File: src/rtl/lane_sync_handler_pkg.sv
// Shared types and constants for the lane code-group synchronisation block.
package lane_sync_handler_pkg;

   typedef enum logic [1:0] {
      CS_INIT  = 2'd0,
      CS_CHECK = 2'd1,
      CS_DATA  = 2'd2
   } cs_state_e;

   localparam logic [7:0] K28_5     = 8'hBC;
   localparam int         ERR_CNT_W = 16;
   localparam int         LIM_W     = 4;

   // Increment that sticks at lim instead of wrapping.
   function automatic logic [LIM_W-1:0] sat_inc(input logic [LIM_W-1:0] v,
                                                input logic [LIM_W-1:0] lim);
      return (v >= lim) ? lim : v + 1'b1;
   endfunction

endpackage

File: src/rtl/lane_sync_handler_cgs.sv
// Per-lane code-group sync FSM (INIT -> CHECK -> DATA), with an optional
// saturating bad-beat counter when LSH_ERR_CNT_EN is defined.
module lane_cgs_fsm
   import lane_sync_handler_pkg::*;
#(
   parameter int BYTES     = 8,
   parameter int K_CNT     = 4,
   parameter int ERR_LIMIT = 3
) (
   input  logic               clk,
   input  logic               rst,
   input  logic [BYTES*8-1:0] rx_data,
   input  logic [BYTES-1:0]   rx_k,
   input  logic [BYTES-1:0]   rx_cv,
   input  logic [BYTES-1:0]   rx_de,
   input  logic               rx_val,
   input  logic               sync_req,
`ifdef LSH_ERR_CNT_EN
   input  logic                 err_clr,
   output logic [ERR_CNT_W-1:0] err_cnt,
`endif
   output logic               lane_sync,
   output logic               in_init
);

   localparam logic [LIM_W-1:0] K_LIM = LIM_W'(K_CNT);
   localparam logic [LIM_W-1:0] E_LIM = LIM_W'(ERR_LIMIT);

   cs_state_e        state, state_nx;
   logic [LIM_W-1:0] k_cnt, k_nx;
   logic [LIM_W-1:0] bad_cnt, bad_nx;
   logic             all_k, k_beat, bad;

   always_comb begin
      all_k = 1'b1;
      for (int b = 0; b < BYTES; b++)
         if (!rx_k[b] || rx_data[b*8 +: 8] != K28_5) all_k = 1'b0;
   end

   assign k_beat  = rx_val & all_k;
   assign bad     = rx_val & (|rx_cv | |rx_de);
   assign in_init = (state == CS_INIT);

   always_comb begin
      state_nx = state;
      k_nx     = k_cnt;
      bad_nx   = bad_cnt;
      // Losing the lane or a resync request beats every other transition.
      if (!rx_val || sync_req) begin
         state_nx = CS_INIT;
         k_nx     = '0;
         bad_nx   = '0;
      end else begin
         case (state)
            CS_INIT: begin
               if (k_beat) begin
                  k_nx = sat_inc(k_cnt, K_LIM);
                  if (k_nx == K_LIM) state_nx = CS_CHECK;
               end else begin
                  k_nx = '0;
               end
            end
            CS_CHECK: begin
               if (bad) begin
                  state_nx = CS_INIT;
                  k_nx     = '0;
               end else if (!k_beat) begin
                  state_nx = CS_DATA;
                  bad_nx   = '0;
               end
            end
            CS_DATA: begin
               if (bad) begin
                  bad_nx = sat_inc(bad_cnt, E_LIM);
                  if (bad_nx == E_LIM) begin
                     state_nx = CS_INIT;
                     k_nx     = '0;
                     bad_nx   = '0;
                  end
               end else begin
                  bad_nx = '0;
               end
            end
            default: begin
               state_nx = CS_INIT;
               k_nx     = '0;
               bad_nx   = '0;
            end
         endcase
      end
   end

   // lane_sync is taken from the next state so it tracks state cycle-for-cycle.
   always_ff @(posedge clk) begin
      if (rst) begin
         state     <= CS_INIT;
         k_cnt     <= '0;
         bad_cnt   <= '0;
         lane_sync <= 1'b0;
      end else begin
         state     <= state_nx;
         k_cnt     <= k_nx;
         bad_cnt   <= bad_nx;
         lane_sync <= (state_nx == CS_DATA);
      end
   end

`ifdef LSH_ERR_CNT_EN
   always_ff @(posedge clk) begin
      if (rst)                   err_cnt <= '0;
      else if (err_clr)          err_cnt <= '0;
      else if (bad && err_cnt != '1) err_cnt <= err_cnt + 1'b1;
   end
`endif

endmodule

File: src/rtl/lane_sync_handler.sv
// Multi-lane sync handler: one lane_cgs_fsm per lane plus link-level status.
// Optional per-lane error counters are enabled by defining LSH_ERR_CNT_EN.
module lane_sync_handler
   import lane_sync_handler_pkg::*;
#(
   parameter int LANES     = 2,
   parameter int BYTES     = 8,
   parameter int K_CNT     = 4,
   parameter int ERR_LIMIT = 3
) (
   input  logic                     Clock,
   input  logic                     Reset,
   input  logic [LANES*BYTES*8-1:0] Lane_Rx_Data,
   input  logic [LANES*BYTES-1:0]   Lane_Rx_K,
   input  logic [LANES*BYTES-1:0]   Lane_Rx_CV,
   input  logic [LANES*BYTES-1:0]   Lane_Rx_DE,
   input  logic [LANES-1:0]         Lane_Rx_Val,
   input  logic                     Sync_Req,
   input  logic                     Err_Clr,
`ifdef LSH_ERR_CNT_EN
   output logic [LANES*ERR_CNT_W-1:0] Err_Cnt,
`endif
   output logic [LANES-1:0]         Lane_Sync,
   output logic                     SYNC_OK,
   output logic                     Sync_N
);

   logic [LANES-1:0] in_init;

   for (genvar g = 0; g < LANES; g++) begin : g_lane
      lane_cgs_fsm #(
         .BYTES    (BYTES),
         .K_CNT    (K_CNT),
         .ERR_LIMIT(ERR_LIMIT)
      ) u_fsm (
         .clk      (Clock),
         .rst      (Reset),
         .rx_data  (Lane_Rx_Data[g*BYTES*8 +: BYTES*8]),
         .rx_k     (Lane_Rx_K[g*BYTES +: BYTES]),
         .rx_cv    (Lane_Rx_CV[g*BYTES +: BYTES]),
         .rx_de    (Lane_Rx_DE[g*BYTES +: BYTES]),
         .rx_val   (Lane_Rx_Val[g]),
         .sync_req (Sync_Req),
`ifdef LSH_ERR_CNT_EN
         .err_clr  (Err_Clr),
         .err_cnt  (Err_Cnt[g*ERR_CNT_W +: ERR_CNT_W]),
`endif
         .lane_sync(Lane_Sync[g]),
         .in_init  (in_init[g])
      );
   end

`ifndef LSH_ERR_CNT_EN
   // Err_Clr has nothing to clear in this build.
   logic unused_err_clr;
   assign unused_err_clr = Err_Clr;
`endif

   always_ff @(posedge Clock) begin
      if (Reset) begin
         SYNC_OK <= 1'b0;
         Sync_N  <= 1'b0;
      end else begin
         SYNC_OK <= &Lane_Sync;
         Sync_N  <= ~|in_init;
      end
   end

endmodule

File: config.mk
export PLATFORM = asap7
export DESIGN_NAME = lane_sync_handler
export DESIGN_NICKNAME = d
export VERILOG_FILES = /design/src/rtl/lane_sync_handler_pkg.sv /design/src/rtl/lane_sync_handler_cgs.sv /design/src/rtl/lane_sync_handler.sv
export SDC_FILE = /design/constraint.sdc
export NUM_CORES = 1
export LEC_CHECK = 0
export BUFFER_PORTS_ARGS = -buffer_cell BUFx2_ASAP7_75t_R
export CAP_MARGIN = 15
export CORE_ASPECT_RATIO = 0.8
export CORE_UTILIZATION = 38
export CORNER = TC
export CTS_BUF_LIST = BUFx16f_ASAP7_75t_R
export CTS_CLUSTER_DIAMETER = 15
export DETAILED_ROUTE_END_ITERATION = 12
export PLACE_DENSITY = 0.87
export SETUP_SLACK_MARGIN = 2.0
export SYNTH_ARGS = -nofsm -noshare
export SYNTH_HDL_FRONTEND = slang
export SYNTH_SLANG_ARGS = --single-unit
File: constraint.sdc
# times in ps, capacitances in fF
create_clock -name Clock -period 370 [get_ports Clock]
set_input_delay 74 -clock Clock [delete_from_list [all_inputs] [get_ports Clock]]
set_output_delay 74 -clock Clock [all_outputs]
set_load 2 [all_outputs]
==> results.json, run 1 <==
{
  "vias": 3060,
  "synthArstFlopShare_pct": 0,
  "finalWeightedCongestion": 0.591,
  "netlist_instances": 223,
  "setup_ws_ps": 76.7,
  "wl_m4_um": 117,
  "ys_ff_latch": 16,
  "cellPowerDensity_nw_per_um2": 4650,
  "overflow": 0,
  "slowest_delay_ps": 46,
  "fp.dieH_um": 8.90,
  "seqCellArea_sq_um": 4.67,
  "ant_nets": 0,
  "start_util_pct": 39.0,
  "path_clk_slew_ps": 9,
  "grt_first_pass_wirelength_mm": 1.32,
  "cpMaxStageDelayCell": "AND4x2",
  "hold_ws_ps": 65.9,
  "crit_path_end_kind": "flop",
  "report.final.hold_viol_count": 0,
  "ctsRootBufferMaster": "BUFx16f",
  "cap_violations": 0,
  "numPortBuffers": 184,
  "ios": 186,
  "drt_iter0_drc": 38,
  "tightestPinTransition_ps": 77.8,
  "cp_top_family": "simple AND/OR/NAND/NOR gates",
  "worst_hold_startpoint": "Reset",
  "finalWirelength_um": 852,
  "multi_input_area_sq_um": 15.3,
  "worst-setup-path-type": "in -> reg",
  "reg2reg_from": "g_lane[0].u_fsm.state[0]$_SDFF_PP0_",
  "crit_buf_inv": 1,
  "synthesis.nets": 405,
  "htreeDepth": 1,
  "final_nets": 589,
  "clk_latency_ps": 36,
  "ir_drop_mv": 2.68,
  "syn_area_sq_um": 22.6,
  "holdBufCountCts": 0,
  "synth_top_area_cell": "AND4x1",
  "antenna_cells": 0,
  "post_cts_resized": 0,
  "p_leak_nw": 33.6,
  "status": "completed",
  "cts_num_sinks": 16,
  "syn2layout_area_growth_pct": 68.6,
  "drc_errors": 0,
  "rsz0062_at_grt": "no",
  "synth_area_leaders": "AND4x1 21%, DFFHQNx1 21%, INVx1 10%, AND5x1 9.8%, AND3x1 5.8%",
  "firstDrtPassIters": 2,
  "drive_above_1_share_pct": 53.7,
  "slew_violations": 0,
  "slew_headroom_pct": 75.7,
  "nFillCells": 318,
  "fmax_mhz": 3410,
  "critPathLaunchType": "input port",
  "tns_ps": 0,
  "final_common_cell": "BUFx2",
  "syn_avg_cell_area_sq_um": 0.101,
  "wl_m3_um": 310,
  "fp.dieW_um": 10.6,
  "synth_top_area_share_pct": 20.7,
  "fin_crit_sh_pct": 79.3,
  "cts_tree": "built",
  "fin_skew_ps": 1.23,
  "cpMostUsedCell": "AND5x1",
  "final_cell_mix": "184 x BUFx2, 52 x INVx1, 46 x AND4x1, 19 x AND5x1, 16 x DFFHQNx1",
  "numCtsBuffers": 3,
  "path_max_fanout": 6,
  "core_sq_um": 58.0,
  "crit_path_start": "Lane_Rx_Data[71]",
  "grt_max_degree": 11,
  "grt_pass1_vias": 3202,
  "crit_arrival_ps": 316,
  "dp_slack_ps": 35.3,
  "synth_ff_type": "DFFHQNx1",
  "hp-class": "in -> reg",
  "placement_rows": 25,
  "fin_crit_ps": 293,
  "netlist-cell-type-count": 24,
  "via_per_inst": 6.71,
  "finalCoreUtilization_pct": 65.8,
  "postCtsSetupBuffers": 0,
  "worst_ep_required_time_ps": 393,
  "routedWlPerCell_um": 1.87,
  "yosysSeqAreaShare_pct": 20.6,
  "yosys_warnings": 1,
  "track_usage_pct": 10.9,
  "setup_violations": 0,
  "wl_m2_um": 269,
  "dieArea_sq_um": 94.6,
  "place_hpwl_um": 779,
  "cp_cell_sequence": "BUFx2 > AND4x1 > AND5x1 > AND5x1 > AND4x2 > AND5x1 > OA21x2",
  "clock_path_buffers": 2
}
==> kinds of logic (layout without fill, tap and decap cells) <==
kind of cell              Yosys count  after routing  share of synthesized area (%)
AOI/OAI and AO/OA                  28             28                           13.3
xor gates and xnor gates            2              2                           1.42
buffers and inverters              57            240                           11.7
DFF                                16             16                           20.6
and+or+nand+nor                   120            120                           53.0
==> state kept, by name (all words and copies together) (netlist names) <==
signal                flops
SYNC_OK                   1
g_lane.u_fsm.state        4
g_lane.u_fsm.k_cnt        6
g_lane.u_fsm.bad_cnt      4
Sync_N                    1
==> Yosys cell counts, types with 2 or more instances <==
master / count
OA211x2: 2
NAND2x1: 2
OAI21x1: 4
OA21x2: 10
BUFx2: 5
AND5x1: 19
AND3x1: 15
INVx1: 52
OR4x1: 4
OR2x2: 3
OR5x1: 4
AND2x2: 12
AO32x1: 4
AO21x1: 6
OR3x1: 2
AND4x1: 46
DFFHQNx1: 16
NOR2x1: 11
==> power breakdown <==
| part | switching, mW | internal [mW] |
|---|---|---|
| registers | 0 | 0.0519 |
| logic | 0.0162 | 0.0299 |
| clock network | 0.0226 | 0.0567 |
==> path summary, 6_finish.rpt <==
check / end / slack, ps / depth (start not counted)
max: g_lane[1].u_fsm.k_cnt[0]$_SDFFE_PP0P_ / 77 / 7
min: SYNC_OK$_SDFF_PP0_ / 66 / 3
max reg2reg: g_lane[0].u_fsm.k_cnt[2]$_SDFFE_PP0P_ / 150 / 6
min reg2reg: g_lane[0].u_fsm.bad_cnt[0]$_SDFFE_PP0P_ / 73 / 2
==> metrics by stage <==
stage / area [sq um] / power, mW / cells
6_report: 38.2 / 0.177 / 456
4_1_cts: 38.2 / 0.177 / 456
3_3_place_gp: 37.1 / 0.0982 / 452
3_5_place_dp: 37.1 / 0.0989 / 452
5_1_grt: 38.2 / 0.182 / 456
2_1_floorplan: 22.6 / 0.0625 / 223
==> layout make-up <==
cell class | instances | area share (%)
multi-input combinational | 150 | 40.2
timing repair buffer | 184 | 35.2
sequential | 16 | 12.2
inverter | 52 | 5.96
tap | 50 | 3.82
clock buffer | 3 | 2.52
clock inverter | 1 | 0.153
==> worst register-to-register path: cells and delay by family (launching register included) <==
family / cells / stage delay (ps)
and+or+nand+nor: 4 / 95
DFF: 1 / 81
AOI/OAI and AO/OA: 1 / 17
buffers and inverters: 1 / 16
==> routing by layer <==
layer / share of wire, % / vias to the layer above / global-route usage [%]
M3: 36 / 320 / 17.8
M6: 0 / 0 / 0
M7: 0 / - / 0
M4: 14 / 151 / 5.42
M5: 18 / 0 / 10.3
M1: - / 1207 / -
M2: 32 / 1382 / 21.1
Power figures use the tool's default switching activity.
==> run 2: changes to the inputs <==
CORE_UTILIZATION = 34   (was 38)
PLACE_DENSITY = 0.83   (was 0.87)
clock period = 250 ps   (was 370 ps; I/O delays follow)
==> run 2 against run 1 <==
The flow now finishes with violations (negative setup slack); clock-buffer cell count did not move; clock skew rose by 0.12 ps; clock power rose by 48%; critical path type unchanged; largest cell class unchanged.
==> results.json, run 2 (synthesis gave the netlist of run 1 again) <==
{
  "setup_violations": 1,
  "clock_path_buffers": 2,
  "finalWirelength_um": 856,
  "path_clk_slew_ps": 9,
  "drive_above_1_share_pct": 55.5,
  "tightestPinTransition_ps": 69.6,
  "path_max_fanout": 5,
  "grt_max_degree": 11,
  "final_cell_mix": "180 x BUFx2, 52 x INVx1, 45 x AND4x1, 19 x AND5x1",
  "rr_endpoint": "g_lane[0].u_fsm.k_cnt[1]$_SDFFE_PP0P_",
  "routedWlPerCell_um": 1.81,
  "final_nets": 603,
  "top_regs": "g_lane.u_fsm.k_cnt: 6 flops, g_lane.u_fsm.bad_cnt: 4 flops, g_lane.u_fsm.state: 4 flops",
  "fin_crit_sh_pct": 100,
  "overflow": 0,
  "drc_errors": 0,
  "clk_latency_ps": 36,
  "track_usage_pct": 10.0,
  "p_leak_nw": 36.1,
  "violations": "negative setup slack",
  "reg2reg_from": "g_lane[0].u_fsm.state[1]$_SDFF_PP0_",
  "placement_rows": 26,
  "crit_path_start": "Lane_Rx_Data[114]",
  "grt_pass1_vias": 3284,
  "report.final.hold_viol_count": 0,
  "fin_total_pwr_uw": 266,
  "worst_ep_required_time_ps": 273,
  "syn2layout_area_growth_pct": 75.1,
  "dpl-instance-area_sq_um": 38.3,
  "fmax_mhz": 3990,
  "fp.dieW_um": 11.1,
  "status": "finished, violations left",
  "fin_skew_ps": 1.35,
  "final_cells": 472,
  "slew_headroom_pct": 78.3,
  "cts_tree": "built",
  "reg2reg_depth": 5,
  "nFillCells": 341,
  "ctsRootBufferMaster": "BUFx16f",
  "place_hpwl_um": 790,
  "cts_num_sinks": 16,
  "cellPowerDensity_nw_per_um2": 6700,
  "dp_slack_ps": -45.6,
  "holdBufCountCts": 0,
  "largest_reg_flops": 6,
  "fp.dieH_um": 9.30,
  "hp-class": "in -> reg",
  "ios": 186,
  "finalCoreUtilization_pct": 62.2,
  "via_per_inst": 6.55,
  "setup_ws_ps": -0.337,
  "dp_cells": 467,
  "worst-setup-path-type": "in -> reg",
  "cap_violations": 0,
  "firstDrtPassIters": 3,
  "reg2reg_slack_ps": 34,
  "grt_first_pass_wirelength_mm": 1.35,
  "critPathLaunchType": "input port",
  "vias": 3090,
  "dieArea_sq_um": 103,
  "numCtsBuffers": 3,
  "core_sq_um": 63.7,
  "start_util_pct": 35.5,
  "crit_end": "g_lane[1].u_fsm.k_cnt[0]$_SDFFE_PP0P_",
  "regMostFlops": "g_lane.u_fsm.k_cnt",
  "rsz0062_at_grt": "yes",
  "drt_iter0_drc": 70,
  "htreeDepth": 1,
  "crit_arrival_ps": 273,
  "crit_path_end_kind": "flop",
  "final_common_cell": "BUFx2",
  "finalWeightedCongestion": 0.588,
  "ant_nets": 0,
  "fin_crit_ps": 250,
  "antenna_cells": 0,
  "numPortBuffers": 184,
  "ir_drop_mv": 3.23,
  "stdcell_area_sq_um": 39.6,
  "slew_violations": 0,
  "worst_hold_startpoint": "Reset"
}
-- run 2: report_power, final --
part           total (mW)  switching [mW]  internal, mW
Combinational      0.0721          0.0245        0.0475
Sequential         0.0769               0        0.0769
Clock               0.117          0.0326        0.0840
-- run 2: routing by layer --
layer | up-vias | routed length [um] | GRT usage [%]
M1 | 1235 | - | -
M2 | 1429 | 277 | 18.8
M3 | 288 | 325 | 16.2
M4 | 138 | 113 | 5.26
M5 | 0 | 140 | 9.87
M6 | 0 | 0 | 0
M7 | - | 0 | 0
-- run 2: what timing repair did --
| item | 4_1_cts | 5_1_grt |
|---|---|---|
| pin swaps | 5 | 2 |
| setup buffers | 1 | 0 |
| gates resized for setup | 7 | 1 |
| setup endpoints to repair | 2 | 2 |
-- run 2: critical path, cell delays in order --
cell,delay (ps)
BUFx6f,11
AND4x1,30
AND5x1,36
AND5x1,37
AND4x2,42
AND5x1,43
OA21x2,22
-- run 2: layout make-up --
cell class	instances	area (sq um)	area share, %
Timing Repair Buffer	198	14.8	37.4
Clock buffer	3	0.962	2.43
Sequential cell	16	4.67	11.8
Clock inverter	1	0.0583	0.147
Inverter	52	2.27	5.74
Tap cell	52	1.52	3.83
Multi-Input combinational cell	150	15.3	38.7
-- run 2: stage by stage --
stage / hold slack, ps / setup TNS (ps)
2_1_floorplan: 58.1 / -85.1
3_3_place_gp: 71.0 / -380
3_5_place_dp: 72.6 / -393
4_1_cts: 40.6 / 0
5_1_grt: 41.8 / -3.40
6_report: 41.6 / -0.337
-- run 2: worst min-delay path by stage --
stage                                               to  cells past startpoint
2_1_floorplan                       SYNC_OK$_SDFF_PP0_                      2
3_3_place_gp   g_lane[1].u_fsm.bad_cnt[0]$_SDFFE_PP0P_                      2
3_5_place_dp   g_lane[1].u_fsm.bad_cnt[0]$_SDFFE_PP0P_                      2
4_1_cts                             SYNC_OK$_SDFF_PP0_                      3
5_1_grt                             SYNC_OK$_SDFF_PP0_                      3
6_report                            SYNC_OK$_SDFF_PP0_                      3
==> run 3: changes to the inputs <==
CORE_UTILIZATION = 36   (was 34)
SYNTH_HIERARCHICAL = 1   (was unset)
SYNTH_MINIMUM_KEEP_SIZE = 0   (was unset)
==> run 3 against run 2 <==
The run now ends clean; combinational power is 11% higher; sequential power hardly changed; sequential cell count stayed put; global-route usage is 0.76 points higher; final cell count is 8.9% higher; via count is 13% higher; first-iteration DRC count is 27% lower; final area is 8.8% higher; die area is 4.8% higher; maximum frequency is 5.4% higher; non-clock buffer count is 6 higher; critical path depth stayed put; critical path type unchanged; critical endpoint is now g_lane[0].u_fsm/bad_cnt[0]$_SDFFE_PP0P_.
==> results.json, run 3 <==
{
  "path_max_fanout": 3,
  "slowest_delay_ps": 38,
  "pwr-share-seq_pct": 28.1,
  "netlist-cell-type-count": 22,
  "synth_top_area_share_pct": 23.3,
  "ios": 186,
  "htreeDepth": 1,
  "fin_skew_ps": 1.54,
  "slew_violations": 0,
  "syn_area_sq_um": 25.4,
  "overflow": 0,
  "antenna_cells": 0,
  "routedWlPerCell_um": 1.91,
  "firstDrtPassIters": 4,
  "finalWirelength_um": 984,
  "seqCellArea_sq_um": 4.67,
  "fp.dieW_um": 11.4,
  "cellPowerDensity_nw_per_um2": 6340,
  "numCtsBuffers": 3,
  "status": "completed",
  "yosysSeqAreaShare_pct": 18.4,
  "ir_drop_mv": 3.24,
  "report.final.hold_viol_count": 0,
  "synth_fa_ha_area_share_pct": 0,
  "drt_iter0_drc": 51,
  "nFillCells": 402,
  "grt_first_pass_wirelength_mm": 1.50,
  "finalCoreUtilization_pct": 63.3,
  "synthArstFlopShare_pct": 0,
  "rsz0062_at_grt": "no",
  "hold_depth": 3,
  "drive_above_1_share_pct": 52.2,
  "finalWeightedCongestion": 0.604,
  "numPortBuffers": 184,
  "regMostFlops": "g_lane.u_fsm/k_cnt",
  "slew_headroom_pct": 81.2,
  "min_to": "Sync_N$_SDFF_PP0_",
  "switching_share_pct": 23.4,
  "fin_crit_ps": 238,
  "post_cts_resized": 0,
  "clock_path_buffers": 2,
  "syn_avg_cell_area_sq_um": 0.100,
  "synth_ff_type": "DFFHQNx1",
  "ys_top_cells_by_count": "63 x INVx1, 58 x AND4x1, 30 x AND5x1",
  "reg2reg_from": "g_lane[1].u_fsm/lane_sync$_SDFF_PP0_",
  "netlist_instances": 254,
  "multi_input_area_sq_um": 17.9,
  "dp_cells": 510,
  "grt_pass1_vias": 3571,
  "dr.max_layer_used": "M5",
  "worst-setup-path-type": "in -> reg",
  "hp-class": "in -> reg",
  "p_comb_share_pct": 29.2,
  "place_hpwl_um": 905,
  "final_common_cell": "BUFx2",
  "ctsRootBufferMaster": "BUFx16f",
  "cts_num_sinks": 16,
  "holdBufCountCts": 0,
  "vias": 3489,
  "path_clk_slew_ps": 9,
  "reg2reg_depth": 5,
  "wl_m4_um": 163,
  "cp_cell_sequence": "BUFx2 > AND4x1 > AND5x1 > AND4x1 > AND4x1 > OA211x2 > OA21x2",
  "final_cells": 514,
  "fp.dieH_um": 9.51,
  "p_leak_nw": 38.8,
  "track_usage_pct": 10.8,
  "final_cell_mix": "184 x BUFx2, 63 x INVx1, 58 x AND4x1, 30 x AND5x1, 20 x BUFx3",
  "setup_violations": 0,
  "synth_compound_area_share_pct": 11.6,
  "placement_rows": 27,
  "synth_simple_gate_area_share_pct": 57.1,
  "top_regs": "g_lane.u_fsm/k_cnt: 6 flops, g_lane.u_fsm/bad_cnt: 4 flops",
  "tightestPinTransition_ps": 60.2,
  "fmax_mhz": 4210,
  "syn2layout_area_growth_pct": 69.8,
  "final_nets": 643,
  "crit_path_end_kind": "flop",
  "crit_buf_inv": 1,
  "synthesis.nets": 436,
  "dieArea_sq_um": 108,
  "drc_errors": 0,
  "ant_nets": 0,
  "cap_violations": 0,
  "reg2reg_slack_ps": 39,
  "intPower_uw": 209,
  "synthXorXnorAreaFrac_pct": 1.26,
  "postCtsSetupBuffers": 0,
  "core_sq_um": 68.1,
  "ys_ff_latch": 16,
  "via_per_inst": 6.79,
  "cts_tree": "built",
  "synth_comb_area_leader": "simple AND/OR/NAND/NOR gates",
  "rr_endpoint": "g_lane[1].u_fsm/k_cnt[1]$_SDFFE_PP0P_",
  "critPathLaunchType": "input port",
  "largest_reg_flops": 6,
  "post-synth-top-count-cell": "INVx1",
  "wl_m2_um": 324,
  "clk_latency_ps": 36,
  "cpMaxStageDelayCell": "AND5x1",
  "p_switching_uw": 63.9,
  "yosys_warnings": 34,
  "cpMostUsedCell": "AND4x1",
  "cp_top_family": "simple AND/OR/NAND/NOR gates",
  "crit_arrival_ps": 260,
  "worst_hold_startpoint": "Reset",
  "start_util_pct": 37.3,
  "fin_crit_sh_pct": 95.0,
  "worst_ep_required_time_ps": 273,
  "grt_max_degree": 10,
  "synth_area_leaders": "AND4x1 23%, DFFHQNx1 18%, AND5x1 14%, INVx1 11%, AND3x1 4.1%",
  "clkPwrFrac_pct": 42.7,
  "wl_m3_um": 369,
  "synth_top_area_cell": "AND4x1"
}
-- run 3: power by group through the flow --
stage          Clock [mW]  Sequential, mW  Combinational, mW
6_report            0.117          0.0769             0.0798
5_1_grt             0.120          0.0768             0.0832
4_1_cts             0.117          0.0769             0.0793
3_5_place_dp            0          0.0785             0.0791
3_3_place_gp            0          0.0785             0.0782
2_1_floorplan           0          0.0785             0.0159
-- run 3: per-stage QoR --
step | hold WS, ps | instance area, sq um | setup TNS, ps | setup WS (ps) | power, mW
3_5_place_dp | 76.9 | 42.1 | -271 | -28.1 | 0.158
5_1_grt | 46.4 | 43.1 | 0 | 9.88 | 0.280
2_1_floorplan | 58.4 | 25.5 | -11.1 | -2.92 | 0.0944
3_3_place_gp | 77.7 | 42.1 | -246 | -25.4 | 0.157
6_report | 46.1 | 43.1 | 0 | 12.4 | 0.273
4_1_cts | 45.9 | 43.1 | 0 | 14.4 | 0.273
-- run 3: cells by family after synthesis --
family,Yosys count
XOR/XNOR,2
AO/OA/AOI/OAI,28
AND/OR/NAND/NOR,142
buffers and inverters,66
flip-flops,16
-- run 3: per-layer routing --
metal / up-vias / track usage, %
M1: 1389 / -
M2: 1617 / 22.5
M3: 357 / 17.8
M4: 126 / 5.61
M5: 0 / 7.66
M6: 0 / 0
M7: - / 0
-- run 3: worst min-delay path: stages --
cell and delay, ps:
BUFx2 19, OR3x1 18, INVx2 6
-- run 3: how the worst max path moves through the flow --
stage / startpoint / endpoint / slack (ps) / depth (start not counted)
final: Lane_Rx_Data[51] / g_lane[0].u_fsm/bad_cnt[0]$_SDFFE_PP0P_ / 12 / 7
after global routing: Lane_Rx_Data[115] / g_lane[1].u_fsm/bad_cnt[0]$_SDFFE_PP0P_ / 10 / 7
after CTS: Lane_Rx_Data[51] / g_lane[0].u_fsm/bad_cnt[0]$_SDFFE_PP0P_ / 14 / 7
after detailed placement: Lane_Rx_Data[115] / g_lane[1].u_fsm/bad_cnt[0]$_SDFFE_PP0P_ / -28 / 7
after global placement: Lane_Rx_Data[116] / g_lane[1].u_fsm/bad_cnt[0]$_SDFFE_PP0P_ / -25 / 7
after floorplan: Lane_Rx_Data[51] / g_lane[0].u_fsm/bad_cnt[0]$_SDFFE_PP0P_ / -3 / 6
-- run 3: area by class of cell --
type / count / area share (%)
Timing Repair Buffer: 204 / 35.2
Inverter: 64 / 6.52
Multi-Input combinational cell: 172 / 41.5
Sequential cell: 16 / 10.8
Tap cell: 54 / 3.65
Clock inverter: 1 / 0.135
Clock buffer: 3 / 2.23
